==> src/rtl/dac_tx_pkg.sv <==
// Shared definitions for the DAC LVDS transmit framer.
// Latency: n/a (constants, types and a combinational helper only).
// Backpressure: n/a.
// Contents: mode/state encodings, PRBS7 seed and taps, and a PRBS7 advance function.
package dac_tx_pkg;

    // Requested-mode encoding on the mode input.
    localparam logic [1:0] MODE_IDLE  = 2'd0;
    localparam logic [1:0] MODE_TRAIN = 2'd1;
    localparam logic [1:0] MODE_DATA  = 2'd2;
    localparam logic [1:0] MODE_PRBS  = 2'd3;

    // Framer states share the mode encoding so active_mode is the state itself.
    typedef logic [1:0] state_t;
    localparam state_t IDLE_S  = 2'd0;
    localparam state_t TRAIN_S = 2'd1;
    localparam state_t DATA_S  = 2'd2;
    localparam state_t PRBS_S  = 2'd3;

    // PRBS7, x^7 + x^6 + 1: feedback from state bits 6 and 5.
    localparam logic [6:0] PRBS_SEED  = 7'h7F;
    localparam int         PRBS_TAP_A = 6;
    localparam int         PRBS_TAP_B = 5;
    localparam int         PRBS_MAX_W = 32;

    typedef struct packed {
        logic [6:0]            state;
        logic [PRBS_MAX_W-1:0] bits;
    } prbs_step_t;

    // Emits nbits PRBS7 bits (bit 0 first in time) and the state after them.
    // The emitted bit is the oldest state bit, so a 7'h7F seed starts with ones.
    function automatic prbs_step_t prbs7_advance(input logic [6:0] seed, input int nbits);
        prbs_step_t r;
        logic [6:0] s;
        s      = seed;
        r.bits = '0;
        for (int i = 0; i < PRBS_MAX_W; i++) begin
            if (i < nbits) begin
                r.bits[i] = s[6];
                s         = {s[5:0], s[PRBS_TAP_A] ^ s[PRBS_TAP_B]};
            end
        end
        r.state = s;
        return r;
    endfunction

endpackage

==> src/rtl/dac_tx_fifo.sv <==
// Synchronous FIFO with registered occupancy, full/empty flags and a flush.
// Latency: a written word is readable the cycle after the write (no fall-through).
// Backpressure: writes are ignored while full; reads are ignored while empty.
// Ports: clk_div_in/io_reset (sync, active-high), flush, wr_vld/wr_dat, rd_rdy/rd_dat,
//        full, empty, level.
module dac_tx_fifo
    import dac_tx_pkg::*;
#(
    parameter int W     = 16,
    parameter int DEPTH = 8
) (
    input  logic                       clk_div_in,
    input  logic                       io_reset,
    input  logic                       flush,
    input  logic                       wr_vld,
    input  logic [W-1:0]               wr_dat,
    input  logic                       rd_rdy,
    output logic [W-1:0]               rd_dat,
    output logic                       full,
    output logic                       empty,
    output logic [$clog2(DEPTH):0]     level
);

    localparam int              AW       = $clog2(DEPTH);
    localparam logic [AW:0]     FULL_LVL = (AW+1)'(DEPTH);

    logic [W-1:0]  mem [DEPTH];
    logic [AW-1:0] wr_ptr;
    logic [AW-1:0] rd_ptr;
    logic [AW:0]   count;
    logic          do_wr;
    logic          do_rd;

    assign full   = (count == FULL_LVL);
    assign empty  = (count == '0);
    assign level  = count;
    assign do_wr  = wr_vld && !full;
    assign do_rd  = rd_rdy && !empty;
    assign rd_dat = mem[rd_ptr];

    // Pointers are AW bits wide, so they wrap modulo DEPTH on their own.
    always_ff @(posedge clk_div_in) begin
        if (io_reset || flush) begin
            wr_ptr <= '0;
            rd_ptr <= '0;
            count  <= '0;
        end else begin
            if (do_wr) wr_ptr <= wr_ptr + 1'b1;
            if (do_rd) rd_ptr <= rd_ptr + 1'b1;
            case ({do_wr, do_rd})
                2'b10:   count <= count + 1'b1;
                2'b01:   count <= count - 1'b1;
                default: count <= count;
            endcase
        end
    end

    // Storage is not reset; the pointers alone define what is valid.
    always_ff @(posedge clk_div_in) begin
        if (do_wr) mem[wr_ptr] <= wr_dat;
    end

endmodule

==> src/rtl/dac_lvds_tx_framer.sv <==
// Multi-lane LVDS DAC framer: picks idle/train/data/PRBS words per lane and marks frames.
// Latency: registered outputs; an accepted sample reaches oserdes_d 2 edges later when buffered empty.
// Backpressure: s_ready = !full in DATA (no bypass when full); outside DATA, s_ready = 1 and words are dropped.
// Ports: clk_div_in, io_reset (sync, active-high), s_data/s_valid/s_ready, mode, train_pattern,
//        oserdes_d, frame_out, active_mode, fifo_level, underflow, underflow_cnt.
// Option: define DAC_LVDS_TX_PRBS_EN to enable PRBS7 content on mode 3 (otherwise mode 3 = IDLE).
module dac_lvds_tx_framer
    import dac_tx_pkg::*;
#(
    parameter int               LANES      = 4,
    parameter int               SER_W      = 4,
    parameter int               FIFO_DEPTH = 8,
    parameter int               FRAME_LEN  = 16,
    parameter logic [SER_W-1:0] IDLE_WORD  = {SER_W{1'b0}}
) (
    input  logic                            clk_div_in,
    input  logic                            io_reset,
    input  logic [LANES*SER_W-1:0]          s_data,
    input  logic                            s_valid,
    output logic                            s_ready,
    input  logic [1:0]                      mode,
    input  logic [SER_W-1:0]                train_pattern,
    output logic [LANES*SER_W-1:0]          oserdes_d,
    output logic [SER_W-1:0]                frame_out,
    output logic [1:0]                      active_mode,
    output logic [$clog2(FIFO_DEPTH):0]     fifo_level,
    output logic                            underflow,
    output logic [15:0]                     underflow_cnt
);

    localparam int            DW       = LANES * SER_W;
    localparam int            CW       = $clog2(FRAME_LEN);
    localparam logic [CW-1:0] CNT_LAST = CW'(FRAME_LEN - 1);

    state_t        state;
    state_t        req_state;
    state_t        state_nxt;
    logic [CW-1:0] frame_cnt;
    logic [CW-1:0] cnt_nxt;
    logic          boundary;
    logic          primed;
    logic          in_data;
    logic          fifo_wr;
    logic          fifo_rd;
    logic          fifo_full;
    logic          fifo_empty;
    logic [DW-1:0] fifo_rd_dat;
    logic          starve;
    logic [DW-1:0] word_nxt;

    assign boundary = (frame_cnt == CNT_LAST);
    assign cnt_nxt  = boundary ? '0 : frame_cnt + 1'b1;

    always_comb begin
        req_state = IDLE_S;
        case (mode)
            MODE_TRAIN: req_state = TRAIN_S;
            MODE_DATA:  req_state = DATA_S;
`ifdef DAC_LVDS_TX_PRBS_EN
            MODE_PRBS:  req_state = PRBS_S;
`else
            MODE_PRBS:  req_state = IDLE_S;
`endif
            default:    req_state = IDLE_S;
        endcase
    end

    // Requests only take effect on the edge that starts a new frame.
    assign state_nxt = boundary ? req_state : state;

    // Pop only when the word being loaded is itself a DATA word; a frame that
    // leaves DATA must not consume a sample it will never send.
    assign in_data = (state == DATA_S) && (state_nxt == DATA_S);
    assign fifo_rd = in_data && !fifo_empty;
    assign starve  = in_data && fifo_empty && primed;

    assign s_ready = !io_reset && ((state != DATA_S) || !fifo_full);
    assign fifo_wr = s_valid && s_ready && (state == DATA_S);

    dac_tx_fifo #(
        .W     (DW),
        .DEPTH (FIFO_DEPTH)
    ) u_fifo (
        .clk_div_in (clk_div_in),
        .io_reset   (io_reset),
        .flush      (state != DATA_S),
        .wr_vld     (fifo_wr),
        .wr_dat     (s_data),
        .rd_rdy     (fifo_rd),
        .rd_dat     (fifo_rd_dat),
        .full       (fifo_full),
        .empty      (fifo_empty),
        .level      (fifo_level)
    );

`ifdef DAC_LVDS_TX_PRBS_EN
    logic [6:0] prbs_state;
    logic [6:0] prbs_src;
    prbs_step_t prbs_adv;
    logic       prbs_bits_unused;

    // The first PRBS word after entry is generated from the seed itself.
    always_comb begin
        prbs_src = (state == PRBS_S) ? prbs_state : PRBS_SEED;
        prbs_adv = prbs7_advance(prbs_src, SER_W);
    end
    assign prbs_bits_unused = ^prbs_adv.bits;

    always_ff @(posedge clk_div_in) begin
        if (io_reset)                  prbs_state <= PRBS_SEED;
        else if (state_nxt == PRBS_S)  prbs_state <= prbs_adv.state;
    end
`endif

    always_comb begin
        word_nxt = {LANES{IDLE_WORD}};
        case (state_nxt)
            TRAIN_S: word_nxt = {LANES{train_pattern}};
            DATA_S:  if (fifo_rd) word_nxt = fifo_rd_dat;
`ifdef DAC_LVDS_TX_PRBS_EN
            PRBS_S:  word_nxt = {LANES{prbs_adv.bits[SER_W-1:0]}};
`endif
            default: word_nxt = {LANES{IDLE_WORD}};
        endcase
    end

    always_ff @(posedge clk_div_in) begin
        if (io_reset) begin
            state         <= IDLE_S;
            frame_cnt     <= '0;
            oserdes_d     <= '0;
            frame_out     <= '0;
            underflow     <= 1'b0;
            underflow_cnt <= '0;
            primed        <= 1'b0;
        end else begin
            state     <= state_nxt;
            frame_cnt <= cnt_nxt;
            oserdes_d <= word_nxt;
            frame_out <= (cnt_nxt == '0) ? {SER_W{1'b1}} : '0;
            underflow <= starve;
            if (starve && (underflow_cnt != 16'hFFFF))
                underflow_cnt <= underflow_cnt + 1'b1;
            if (state_nxt != DATA_S) primed <= 1'b0;
            else if (fifo_rd)        primed <= 1'b1;
        end
    end

    assign active_mode = state;

endmodule

==> config.mk <==
export PLATFORM = ihp-sg13g2
export DESIGN_NAME = dac_lvds_tx_framer
export DESIGN_NICKNAME = d
export VERILOG_FILES = /design/src/rtl/dac_tx_pkg.sv /design/src/rtl/dac_tx_fifo.sv /design/src/rtl/dac_lvds_tx_framer.sv
export SDC_FILE = /design/constraint.sdc
export NUM_CORES = 1
export LEC_CHECK = 0
export BUFFER_PORTS_ARGS = -buffer_cell sg13g2_buf_2
export CORE_ASPECT_RATIO = 0.5
export CORE_UTILIZATION = 51
export DETAILED_ROUTE_END_ITERATION = 12
export PLACE_DENSITY = 0.87
export SETUP_SLACK_MARGIN = 0.1
export SLEW_MARGIN = 25
export SYNTH_ARGS = -nofsm -noshare
export SYNTH_HDL_FRONTEND = slang
export SYNTH_SLANG_ARGS = --single-unit
==> constraint.sdc <==
create_clock -name clk_div_in -period 1.3 [get_ports clk_div_in]
set_input_delay 0.26 -clock clk_div_in [delete_from_list [all_inputs] [get_ports clk_div_in]]
set_output_delay 0.26 -clock clk_div_in [all_outputs]
set_load 0.01 [all_outputs]
## Word-level counts from Yosys, hierarchy flattened

Memory sizes are Yosys's and may differ from the RTL's. A register that Yosys moved wholly into a read port is not among the register bits.
Index checks and enable logic that the tools add are counted.

- Word-level logic and storage cells: 59
- Memories: 1
- Output and inout port bits: 44
- Memory bits (writable): 128
- Input port bits: 25
- Bits in registers: 54

Memories:

| memory | words | bits a word | read ports | clocked after memory_dff | wr ports | line | source |
|---|---|---|---|---|---|---|---|
| u_fifo.mem | 8 | 16 | 1 | 1 | 1 | dac_tx_fifo.sv:27 | `logic [W-1:0] mem [DEPTH];` |

- Mux-type cells: 11
- Reductions and logical operators: 19
- Add/sub/neg operators: 6
- Equality and inequality tests: 12

Operator list:

| cell | count |
|---|---|
| case mux 16 bit (2 select lines) | 1 |
| adder 16 x 1 -> 16 bit (second input constant) | 1 |
| 2-to-1 mux 16 bit | 1 |
| inequality test 16 bit (second input constant) | 1 |
| logical AND 1 bit | 10 |
| adder 4 x 1 -> 4 bit (second input constant) | 2 |
| == test 2 bit (second input constant) | 4 |
| == test 4 bit (second input constant) | 2 |
| logical NOT 4 bit | 2 |
| 2-to-1 mux 4 bit | 2 |
| case mux 4 bit (2 select lines) | 1 |
| adder 3 x 1 -> 3 bit (second input constant) | 2 |
| == test 2 x 1 -> 1 bit (second input constant) | 3 |
| 2-to-1 mux 3 bit | 2 |
| inequality test 2 bit (second input constant) | 2 |
| case mux 2 bit (2 select lines) | 1 |
| subtractor 4 x 1 -> 4 bit (second input constant) | 1 |
| logical NOT 1 bit | 3 |
| logical OR 1 bit | 2 |
| 2-to-1 mux 1 bit | 2 |
| 2-to-1 mux 2 bit | 1 |
| nonzero test 2 bit | 1 |
| OR reduction 2 bit | 1 |

## Depth between registers and ports, before layout

Gate-level depths: netlist of run 1.

- Depth in word-level cells: 9
- Mapped depth: 8
- Gate-level depth less buffers: 5

## Hierarchy

A second synthesis of run 1 with hierarchy kept.

- Cell total of the unflattened synthesis: 640
- Area, all modules: 15848.7 um^2

Modules (own cells, without submodules):

| module | times used | area an instance (um^2) | sequential area each (um^2) | cells an instance |
|---|---|---|---|---|
| dac_tx_fifo | 1 | 12294.4 | 6907.4 | 439 |
| dac_lvds_tx_framer | 1 | 3554.4 | 2008.5 | 201 |

## Least setup slack after synthesis of run 1

OpenSTA, ideal clock, no wires.

- Path type: flip-flop to flip-flop
- Start: register u_fifo.count[0] (netlist: u_fifo.level[0])
- End: memory u_fifo.mem[7][10]
- Period minus slack after synthesis: 1.288 ns
- Path slack: 0.012 ns
- Stages on the path, launching flop included: 9
- Setup time: 0.122 ns
- Required time: 1.178 ns
- Buffers on the path: 3
- Data arrival time: 1.166 ns
- Path through: dfrbpq_1 buf_16 or3_2 o21ai_1 nor2_2 nand4_1 buf_8 buf_16 mux2_1

- Cells in the longest elaborated chain, start to end: 9

RTL lines:

| item | line | source |
|---|---|---|
| from (decl) | dac_tx_fifo.sv:30 | `logic [AW:0] count;` |
| from (signal assigned) | dac_tx_fifo.sv:51 | `2'b10: count <= count + 1'b1;` |
| from (signal assigned) | dac_tx_fifo.sv:52 | `2'b01: count <= count - 1'b1;` |
| from (signal assigned) | dac_tx_fifo.sv:53 | `default: count <= count;` |
| == test 4 bit * | dac_tx_fifo.sv:34 | `assign full = (count == FULL_LVL);` |
| logical NOT 1 bit * | dac_tx_fifo.sv:37, dac_lvds_tx_framer.sv:77 |  |
| logical OR 1 bit | dac_lvds_tx_framer.sv:77 | `assign s_ready = !io_reset && ((state != DATA_S) \|\| !fifo_full);` |
| logical AND 1 bit | dac_lvds_tx_framer.sv:77 |  |
| logical AND 1 bit (2 in a row) | dac_lvds_tx_framer.sv:78 | `assign fifo_wr = s_valid && s_ready && (state == DATA_S);` |
| logical AND 1 bit * | dac_tx_fifo.sv:37 | `assign do_wr = wr_vld && !full;` |
| 2-to-1 mux 1 bit * | dac_tx_fifo.sv:60 | `if (do_wr) mem[wr_ptr] <= wr_dat;` |
| 2-to-1 mux 1 bit (not written as such) * | dac_tx_fifo.sv:60 |  |
| to (decl) | dac_tx_fifo.sv:27 |  |

Mark *: on every way between the ends. The rest lies on a longest branch, timed or not.

## Final worst setup path of run 1

- Start: register state[1] (netlist: active_mode[1])
- End: memory u_fifo.mem[2][14]

- Cells in the longest elaborated chain, start to end: 8
- Elaborated cells on any way between the ends: 9
- Classes of those cells: 2 x eq/ne; 2 x mux; 5 x reduce/logical

RTL lines:

| item | line | source |
|---|---|---|
| from (decl) | dac_lvds_tx_framer.sv:35 | `state_t state;` |
| from (signal assigned) | dac_lvds_tx_framer.sv:137 | `state <= state_nxt;` |
| inequality test 2 bit | dac_lvds_tx_framer.sv:77 |  |
| logical OR 1 bit | dac_lvds_tx_framer.sv:77 |  |
| logical AND 1 bit | dac_lvds_tx_framer.sv:77 |  |
| logical AND 1 bit | dac_lvds_tx_framer.sv:78 |  |
| logical AND 1 bit * | dac_lvds_tx_framer.sv:78 |  |
| logical AND 1 bit * | dac_tx_fifo.sv:37 |  |
| 2-to-1 mux 1 bit * | dac_tx_fifo.sv:60 |  |
| 2-to-1 mux 1 bit (not written as such) * | dac_tx_fifo.sv:60 |  |

Marks and branches as above.

==> impl_metrics.py, run 1 <==
metrics = {
    "outcome": {
        "status": "finished, violations left",
        "violations": "max-fanout violations, negative setup slack",
    },
    "route": {
        "vias_per_cell": 6.17,
        "vias": 6130,
        "wl_metal4_um": 1510,
        "routed_wl_um": 31800,
        "drc_errors": 0,
        "dr.pass1.iters": 4,
        "routedLengthmetal2_um": 17600,
        "wl_metal3_um": 12600,
        "drt-wirelength-per-cell_um": 32.0,
        "drt-initial-drc-count": 367,
        "final_antenna_net_count": 0,
    },
    "final_layout": {
        "layout-drive-gt1-share": 0.251,
        "antennaDiodeCount": 0,
        "instances_no_fill": 993,
        "layout_commonest_cell": "tiehi",
        "final_cell_mix": "tiehi (182), dfrbpq_1 (169), mux2_1 (112), buf_2 (92), buf_8 (62)",
        "syn2layout_area_growth_pct": 28.2,
        "final_nets": 1008,
    },
    "critical_path": {
        "r2r_slack_ps": -10,
        "worst_r2r_endpoint": "u_fifo.mem[2][14]",
        "slowest_delay_ps": 190,
        "timing.rr.start": "active_mode[1]",
        "path_class": "reg -> reg",
        "crit_family": "simple AND/OR/NAND/NOR gates",
        "crit_fanout": 8,
        "worstPathRequired_ps": 1550,
        "cp.arrival_ps": 1560,
        "path_cells": "nor2b_2, nand2_2, nand2b_2, buf_4, nor4_2, buf_8, mux2_1",
        "cp-startpoint": "active_mode[1]",
        "start_kind": "register",
        "ff2ff_path_depth": 7,
        "cp.depth": 7,
        "crit_end": "u_fifo.mem[2][14]",
        "cp-end-kind": "register",
        "path_buf_inv": 2,
        "cp_slowest_cell": "dfrbpq_2",
    },
    "clock_tree": {
        "cts_tree": "done",
        "clkSlewWorstSetupHoldPaths_ps": 30,
        "htree_levels": 5,
        "cts_sinks": 182,
        "clockBufferDepth": 3,
        "insertion_delay_ps": 380,
        "cts_made_buffers": 49,
        "root_buffer": "buf_8",
    },
    "sta": {
        "fmax_ghz": 0.761,
        "drv_fanout": 1,
        "fin_crit_ps": 1310,
        "rsz0062_at_grt": "true",
        "max_slew_margin": 0.906,
        "finalMaxSlewViolations": 0,
        "hold_ws_ps": 97.3,
        "clock_skew_ps": 13.3,
        "setup_violations": 3,
        "tightest_slew_ps": 235,
        "fin_ws_ps": -13.9,
        "hold_viol": 0,
        "fin_crit_sh": 1.01,
        "setup_tns_ps": -32.7,
    },
    "synth": {
        "synth_area_sq_um": 15600,
        "ys_ff_latch": 182,
        "ys_seq_area_frac": 0.573,
        "synth_flop_cell": "dfrbpq_1",
        "avgSynthCellArea_sq_um": 24.9,
        "yosys.area.top_type_share": 0.573,
        "synth_area_leaders": "dfrbpq_1 (57%), mux2_1 (13%), mux4_1 (7.8%)",
        "yosys.area.top_type": "dfrbpq_1",
        "netlist_instances": 624,
        "synth_warnings": 1,
        "ys_types": 40,
    },
    "power_and_ir_drop": {
        "power-per-cell-area_nw_per_um2": 674,
        "leakagePower_uw": 0.795,
        "irDropWorstVdd_uv": 9910,
    },
    "global_route": {
        "grt.overflow.total": 0,
        "first_global_vias": 6104,
        "grt_max_degree": 17,
        "antenna_found_initial": 0,
        "grt.total_usage": 0.0845,
        "grt_pass1_wl_um": 44600,
    },
    "placed_design": {
        "io_buffers": 68,
        "dp.cells": 886,
        "gp_congestion": 0.509,
        "hpwlAfterDp_um": 19700,
        "pre_cts_ws_ps": -32.9,
    },
    "floorplan": {
        "tapCellCount": 0,
        "die-area_sq_um": 44700,
        "io-pin-count": 69,
        "coreArea_sq_um": 29800,
        "die_h_um": 158,
        "fp.dieW_um": 282,
        "start_util": 0.521,
        "num_rows": 32,
    },
    "flow_run": {
        "maxCapViolCount": 0,
    },
    "min_path": {
        "hp-class": "in -> reg",
    },
}
-- where the power goes --
part	total [uW]	switching, uW	internal (uW)
logic	236	162	74.1
clock network	5570	1870	3690
registers	7640	16.9	7620
-- worst register-to-register path, stage by stage (launching register included) --
cell	delay [ps]
dfrbpq_2	190
nor2b_2	120
nand2_2	60
nand2b_2	170
buf_4	120
nor4_2	190
buf_8	170
mux2_1	190
-- flip-flops by register name (all words and copies together), names as in the netlist, named ones only --
name / cells
u_fifo.mem: 128
oserdes_d: 16
underflow_cnt: 16
frame_cnt: 4
u_fifo.level: 4
u_fifo.rd_ptr: 3
u_fifo.wr_ptr: 3
active_mode: 2
frame_out: 1
primed: 1
underflow: 1
-- how the worst min path moves through the flow --
stage	from	endpoint	slack [ps]	cells after the start
5_1_grt	train_pattern[2]	oserdes_d[14]	50	3
3_3_place_gp	underflow_cnt[2]	underflow_cnt[2]	310	2
3_5_place_dp	u_fifo.mem[4][5]	u_fifo.mem[4][5]	310	1
2_1_floorplan	primed	underflow	270	2
6_report	train_pattern[2]	oserdes_d[14]	100	3
4_1_cts	train_pattern[2]	oserdes_d[10]	80	3
-- per-layer routing --
| metal | up-vias | part of all wire | global-route usage |
|---|---|---|---|
| Metal1 | 2969 | - | - |
| Metal2 | 2926 | 0.55 | 0.222 |
| Metal5 | - | 0.00066 | 0 |
| Metal4 | 6 | 0.048 | 0.00193 |
| Metal3 | 229 | 0.40 | 0.125 |
-- final cells by class --
type	count	area [sq um]
tie	182	1320
sequential	182	8940
multi-input combinational	369	5860
fill	1206	9900
clock buffer	51	1520
inverter	9	63.5
clock inverter	10	54.4
timing repair buffer	190	2180
-- logic make-up (layout without fill, tap and decap cells) --
logic type,after synthesis,after routing,synth area share
other,1,182,0.000467
AO/OA/AOI/OAI,59,59,0.0363
buffers and inverters,72,260,0.0576
multiplexers,163,163,0.233
AND/OR/NAND/NOR,130,130,0.0832
XOR/XNOR,17,17,0.0159
flip-flops,182,182,0.573
-- repair_timing --
action | 4_1_cts | 5_1_grt
hold buffers | 0 | 0
setup buffers | 23 | 23
gates cloned | 0 | 0
resized for setup | 38 | 46
endpoints found under the setup margin | 140 | 168
hold endpoints to repair | 0 | 0
pin swaps | 13 | 36
-- metrics by stage --
step	util	total power (uW)	area (sq um)
2_1_floorplan	-	7860	17000
3_3_place_gp	0.586	7900	17500
3_5_place_dp	0.586	7910	17500
4_1_cts	0.651	13400	19400
5_1_grt	0.668	13700	19900
6_report	0.668	13400	19900
-- synth_stat cells, types with 3 or more instances --
library cell / number
dfrbpq_1: 182
buf_16: 5
buf_8: 8
a21o_1: 5
mux4_1: 32
nor4_1: 5
buf_4: 7
buf_2: 9
o21ai_1: 21
nand3b_1: 4
nor2b_1: 21
nor3_1: 5
nand3_1: 18
nor2_1: 27
nand2_1: 15
mux2_2: 19
buf_1: 34
mux2_1: 112
nand4_1: 6
xor2_1: 5
nor4_2: 7
and4_1: 3
xnor2_1: 12
a21oi_1: 31
inv_1: 8
No activity file was read; power rests on OpenSTA's default activity.
==> inputs of run 2 (changes only) <==
==> constraint.sdc (replaced) <==
create_clock -name clk_div_in -period 1.05 [get_ports clk_div_in]
set_input_delay 0.21 -clock clk_div_in [delete_from_list [all_inputs] [get_ports clk_div_in]]
set_output_delay 0.21 -clock clk_div_in [all_outputs]
set_load 0.01 [all_outputs]
==> impl_metrics.py, run 2 (synthesis results as in run 1) <==
metrics = {
    "outcome": {
        "status": "finished, violations left",
        "violations": "max-fanout violations, negative setup slack",
    },
    "global_route": {
        "grt_pass1_wl_um": 49200,
        "antenna_found_initial": 0,
        "grt.total_usage": 0.0945,
        "first_global_vias": 6483,
        "grt.overflow.total": 0,
        "grt_max_degree": 17,
    },
    "sta": {
        "fin_crit_ps": 1320,
        "finalMaxSlewViolations": 0,
        "hold_viol": 0,
        "fin_ws_ps": -271,
        "tightest_slew_ps": 249,
        "clock_skew_ps": 16.2,
        "fin_crit_sh": 1.26,
        "rsz0062_at_grt": "true",
        "setup_violations": 175,
        "drv_fanout": 1,
        "max_slew_margin": 0.901,
        "fmax_ghz": 0.757,
    },
    "final_layout": {
        "layout_commonest_cell": "tiehi",
        "syn2layout_area_growth_pct": 38.4,
        "layout-drive-gt1-share": 0.285,
        "design_area_sq_um": 21500,
        "reg_top3": "u_fifo.mem x128, oserdes_d x16, underflow_cnt x16",
        "final_nets": 1076,
        "nFillCells": 1068,
        "largest_register": "u_fifo.mem",
        "largest_register_ffs": 128,
        "antennaDiodeCount": 0,
        "final_cell_mix": "tiehi (182), dfrbpq_1 (164), mux2_1 (112), buf_8 (111), buf_1 (84)",
    },
    "placed_design": {
        "gp_congestion": 0.526,
        "placed_area_sq_um": 18300,
        "io_buffers": 68,
        "hpwlAfterDp_um": 20500,
        "pre_cts_ws_ps": -224,
    },
    "route": {
        "drt-wirelength-per-cell_um": 33.8,
        "vias": 6565,
        "drt-initial-drc-count": 439,
        "dr.pass1.iters": 4,
        "final_antenna_net_count": 0,
        "routed_wl_um": 35800,
        "drc_errors": 0,
        "vias_per_cell": 6.19,
    },
    "critical_path": {
        "r2r_slack_ps": -270,
        "cp-end-kind": "register",
        "ff2ff_path_depth": 8,
        "start_kind": "register",
        "worstPathRequired_ps": 1290,
        "timing.rr.start": "active_mode[1]",
        "crit_family": "simple AND/OR/NAND/NOR gates",
        "path_buf_inv": 3,
        "path_class": "reg -> reg",
        "crit_fanout": 8,
        "path_cells": "nor2b_2, nand2_2, nand2b_2, buf_1, nor4_2, buf_2, buf_8, mux2_1",
        "cp.arrival_ps": 1560,
        "worst_r2r_endpoint": "u_fifo.mem[0][2]",
        "slowest_delay_ps": 200,
        "cp.depth": 8,
        "cp_slowest_cell": "dfrbpq_2",
    },
    "floorplan": {
        "start_util": 0.521,
        "die_h_um": 158,
        "coreArea_sq_um": 29800,
        "num_rows": 32,
        "die-area_sq_um": 44700,
        "io-pin-count": 69,
        "tapCellCount": 0,
        "fp.dieW_um": 282,
    },
    "clock_tree": {
        "cts_made_buffers": 49,
        "root_buffer": "buf_8",
        "cts_hold_buf": 0,
        "cts_sinks": 182,
        "cts_tree": "done",
        "htree_levels": 5,
        "insertion_delay_ps": 380,
        "clkSlewWorstSetupHoldPaths_ps": 30,
        "clockBufferDepth": 3,
    },
    "min_path": {
        "min_from": "train_pattern[3]",
        "min_delay_worst_endpoint": "oserdes_d[7]",
        "hold-path-cell-count": 3,
        "hp-class": "in -> reg",
    },
    "flow_run": {
        "maxCapViolCount": 0,
    },
    "power_and_ir_drop": {
        "irDropWorstVdd_uv": 11400,
        "leakagePower_uw": 0.746,
        "power-per-cell-area_nw_per_um2": 775,
    },
}
run 2: power breakdown:
group | internal [uW] | switching (uW)
Combinational | 95.5 | 220
Sequential | 9440 | 17.6
Clock | 4570 | 2340
run 2: worst max path at each step:
stage / startpoint / endpoint / slack (ps)
3_3_place_gp: io_reset / u_fifo.mem[4][8] / -200
3_5_place_dp: io_reset / u_fifo.mem[4][6] / -220
2_1_floorplan: u_fifo.level[0] / u_fifo.mem[7][10] / -210
4_1_cts: u_fifo.level[2] / underflow_cnt[7] / -210
5_1_grt: active_mode[0] / u_fifo.level[1] / -360
6_report: active_mode[1] / u_fifo.mem[0][2] / -270
run 2: worst register-to-register path: cells and delay by family, from the launching register on:
family                 cells  stage delay (ps)
buffers and inverters      3              350
muxes                      1              180
and+or+nand+nor            4              470
DFF                        1              200
run 2: routing by layer:
layer,track usage,routed length [um]
Metal2,0.262,20500
Metal5,0,0
Metal4,0.00319,2050
Metal3,0.129,13300
run 2: timing repair:
action                                  in CTS  in global routing
pin swaps                                   27                 27
setup buffers                               31                 25
endpoints found under the setup margin     195                198
resized for setup                          100                 52
run 2: cell type report:
| class | count | area, sq um | area share |
|---|---|---|---|
| tie cells | 182 | 1320 | 0.0614 |
| clock inverters | 10 | 54.4 | 0.00253 |
| flip-flops and latches | 182 | 8950 | 0.416 |
| inverters | 9 | 52.6 | 0.00244 |
| multi-input cells | 369 | 5880 | 0.273 |
| clock buffers | 51 | 1520 | 0.0706 |
| repair buffers | 258 | 3740 | 0.174 |
run 2: stage by stage:
stage,util,power [uW],hold WS [ps],setup TNS [ps],std cells
global route,0.721,17100,47.2,-43760,1061
global placement,0.614,9790,299,-22350,944
floorplan,-,9720,268,-18540,805
CTS,0.700,16600,47.0,-23950,1036
finish,0.721,16700,78.6,-31820,1061
detailed placement,0.614,9800,305,-26300,944
==> inputs of run 3 (changes only) <==
--- a/config.mk
+++ b/config.mk
@@ -5,11 +5,13 @@
 export SDC_FILE = /design/constraint.sdc
 export NUM_CORES = 1
 export LEC_CHECK = 0
+export ABC_AREA = 1
 export BUFFER_PORTS_ARGS = -buffer_cell sg13g2_buf_2
 export CORE_ASPECT_RATIO = 0.5
 export CORE_UTILIZATION = 51
 export DETAILED_ROUTE_END_ITERATION = 12
 export PLACE_DENSITY = 0.87
+export RECOVER_POWER = 25
 export SETUP_SLACK_MARGIN = 0.1
 export SLEW_MARGIN = 25
 export SYNTH_ARGS = -nofsm -noshare
==> constraint.sdc (replaced) <==
create_clock -name clk_div_in -period 1.1 [get_ports clk_div_in]
set_input_delay 0.22 -clock clk_div_in [delete_from_list [all_inputs] [get_ports clk_div_in]]
set_output_delay 0.22 -clock clk_div_in [all_outputs]
set_load 0.01 [all_outputs]
==> impl_metrics.py, run 3 <==
metrics = {
    "synth": {
        "synth_warnings": 1,
        "synth_area_leaders": "dfrbpq_1 (57%), o21ai_1 (9.8%), nand2_1 (7.2%)",
        "synth_flop_cell": "dfrbpq_1",
        "ys_types": 27,
        "ys_ff_latch": 182,
        "ys_seq_area_frac": 0.567,
        "synth_area_sq_um": 15700,
        "netlist_instances": 993,
        "synthTopCellsByCount": "dfrbpq_1 (182), o21ai_1 (170), nand2_1 (157), a21oi_1 (93), inv_1 (82)",
        "avgSynthCellArea_sq_um": 15.8,
        "yosys.area.top_type": "dfrbpq_1",
        "yosys.area.top_type_share": 0.567,
        "synth_most_common_cell": "dfrbpq_1",
    },
    "route": {
        "vias_per_cell": 7.24,
        "routed_wl_um": 61600,
        "drt-initial-drc-count": 1798,
        "drc_errors": 0,
        "drt-wirelength-per-cell_um": 40.4,
        "dr.pass1.iters": 5,
        "vias": 11000,
        "final_antenna_net_count": 0,
    },
    "critical_path": {
        "cp-end-kind": "register",
        "crit_fanout": 3,
        "start_kind": "register",
        "cp.arrival_ps": 2050,
        "slowest_delay_ps": 200,
        "path_buf_inv": 11,
        "cp_slowest_cell": "dfrbpq_1",
        "worstPathRequired_ps": 1360,
        "crit_top_cell": "buf_1",
        "path_class": "reg -> reg",
        "path_cells": "inv_2, nor3_2, buf_1, buf_1, buf_1, buf_1, buf_1, buf_1, buf_1, buf_1, buf_1, buf_1, nand2_1, nor3_1, nand2_1, nand2_1, a21oi_1",
        "crit_family": "buffers and inverters",
    },
    "sta": {
        "max_slew_margin": 0.882,
        "tightest_slew_ps": 295,
        "rsz0062_at_grt": "true",
        "setup_violations": 180,
        "drv_fanout": 1,
        "fmax_ghz": 0.559,
        "hold_ws_ps": 143,
        "finalMaxSlewViolations": 0,
        "fin_ws_ps": -689,
        "fin_crit_sh": 1.63,
        "fin_crit_ps": 1790,
        "clock_skew_ps": 6.83,
        "hold_viol": 0,
    },
    "final_layout": {
        "antennaDiodeCount": 0,
        "layout-drive-gt1-share": 0.304,
        "largest_register": "u_fifo.mem",
        "syn2layout_area_growth_pct": 53.1,
        "layout_commonest_cell": "tiehi",
        "design_area_sq_um": 24100,
        "reg_top3": "u_fifo.mem x128, oserdes_d x16, underflow_cnt x16",
        "largest_register_ffs": 128,
        "final_nets": 1541,
        "final_cell_mix": "tiehi (182), o21ai_1 (170), dfrbpq_1 (169), buf_1 (137), buf_8 (104)",
    },
    "power_and_ir_drop": {
        "irDropWorstVdd_uv": 12000,
        "leakagePower_uw": 0.665,
        "power-per-cell-area_nw_per_um2": 677,
    },
    "clock_tree": {
        "clkSlewWorstSetupHoldPaths_ps": 30,
        "cts_tree": "done",
        "cts_hold_buf": 0,
        "htree_levels": 5,
        "cts_sinks": 182,
        "clockBufferDepth": 3,
        "cts_made_buffers": 49,
        "insertion_delay_ps": 380,
        "root_buffer": "buf_8",
    },
    "floorplan": {
        "tapCellCount": 0,
        "start_util": 0.525,
        "io-pin-count": 69,
        "die_h_um": 159,
        "coreArea_sq_um": 30000,
        "fp.dieW_um": 283,
        "num_rows": 32,
        "die-area_sq_um": 45100,
    },
    "placed_design": {
        "gp_congestion": 0.477,
        "placed_area_sq_um": 19300,
        "io_buffers": 68,
        "hpwlAfterDp_um": 25100,
    },
    "outcome": {
        "status": "finished, violations left",
        "violations": "max-fanout violations, negative setup slack",
    },
    "global_route": {
        "first_global_vias": 9474,
        "antenna_found_initial": 0,
        "grt.total_usage": 0.145,
        "grt.overflow.total": 0,
        "grt_pass1_wl_um": 75000,
        "grt_max_degree": 17,
    },
    "min_path": {
        "hp-class": "in -> reg",
    },
    "flow_run": {
        "maxCapViolCount": 0,
    },
}
==> run 3: worst reg2reg max path, stage by stage (launching register included) <==
cell,delay [ps]
dfrbpq_1,200
inv_2,50
nor3_2,120
buf_1,100
buf_1,70
buf_1,70
buf_1,80
buf_1,80
buf_1,80
buf_1,80
buf_1,90
buf_1,70
buf_1,110
nand2_1,70
nor3_1,130
nand2_1,130
nand2_1,90
a21oi_1,50
==> run 3: report_power, final <==
| part | internal, uW | switching [uW] |
|---|---|---|
| combinational | 97.9 | 295 |
| clock | 4360 | 2510 |
| sequential | 9000 | 19.8 |
| total | 13500 | 2830 |
==> run 3: what timing repair did <==
action	CTS	global route
resized for setup	175	144
pin swaps	22	27
setup buffers	56	46
endpoints found under the setup margin	181	195
==> run 3: path summary, 6_finish.rpt <==
check	startpoint	to	slack (ps)	cells after the start
setup / recovery	underflow_cnt[3]	underflow_cnt[5]	-690	17
hold / removal	mode[1]	active_mode[0]	140	4
setup reg to reg	underflow_cnt[3]	underflow_cnt[5]	-690	17
hold reg to reg	u_fifo.mem[5][10]	u_fifo.mem[5][10]	300	2
==> run 3: per-stage QoR <==
| step | util | cells | TNS (ps) | power, uW | worst slack, ps |
|---|---|---|---|---|---|
| 2_1_floorplan | - | 1174 | -14040 | 9270 | -384 |
| 5_1_grt | 0.803 | 1525 | -81590 | 16500 | -822 |
| 3_5_place_dp | 0.644 | 1363 | -30660 | 9350 | -373 |
| 3_3_place_gp | 0.644 | 1362 | -17100 | 9340 | -286 |
| 6_report | 0.803 | 1525 | -75540 | 16300 | -689 |
| 4_1_cts | 0.758 | 1479 | -29410 | 15800 | -359 |
==> run 3: final cells by class <==
class                      instances  area (sq um)
tie                              182          1320
sequential                       182          8940
fill                             764          5900
inverter                          85           561
clock inverter                    10          54.4
timing repair buffer             352          5330
multi-input combinational        664          6350
clock buffer                      50          1510
==> run 3: per-layer routing <==
layer / GRT usage / wire length, um
Metal5: 0 / 366
Metal3: 0.192 / 23200
Metal2: 0.378 / 26100
Metal4: 0.0365 / 12000
==> run 3: cell families after synthesis <==
family	after synthesis	synth area share
other	1	0.000462
AOI/OAI and AO/OA	263	0.152
buffers and inverters	146	0.0652
xor gates and xnor gates	7	0.00646
DFF	182	0.567
and+or+nand+nor	394	0.209
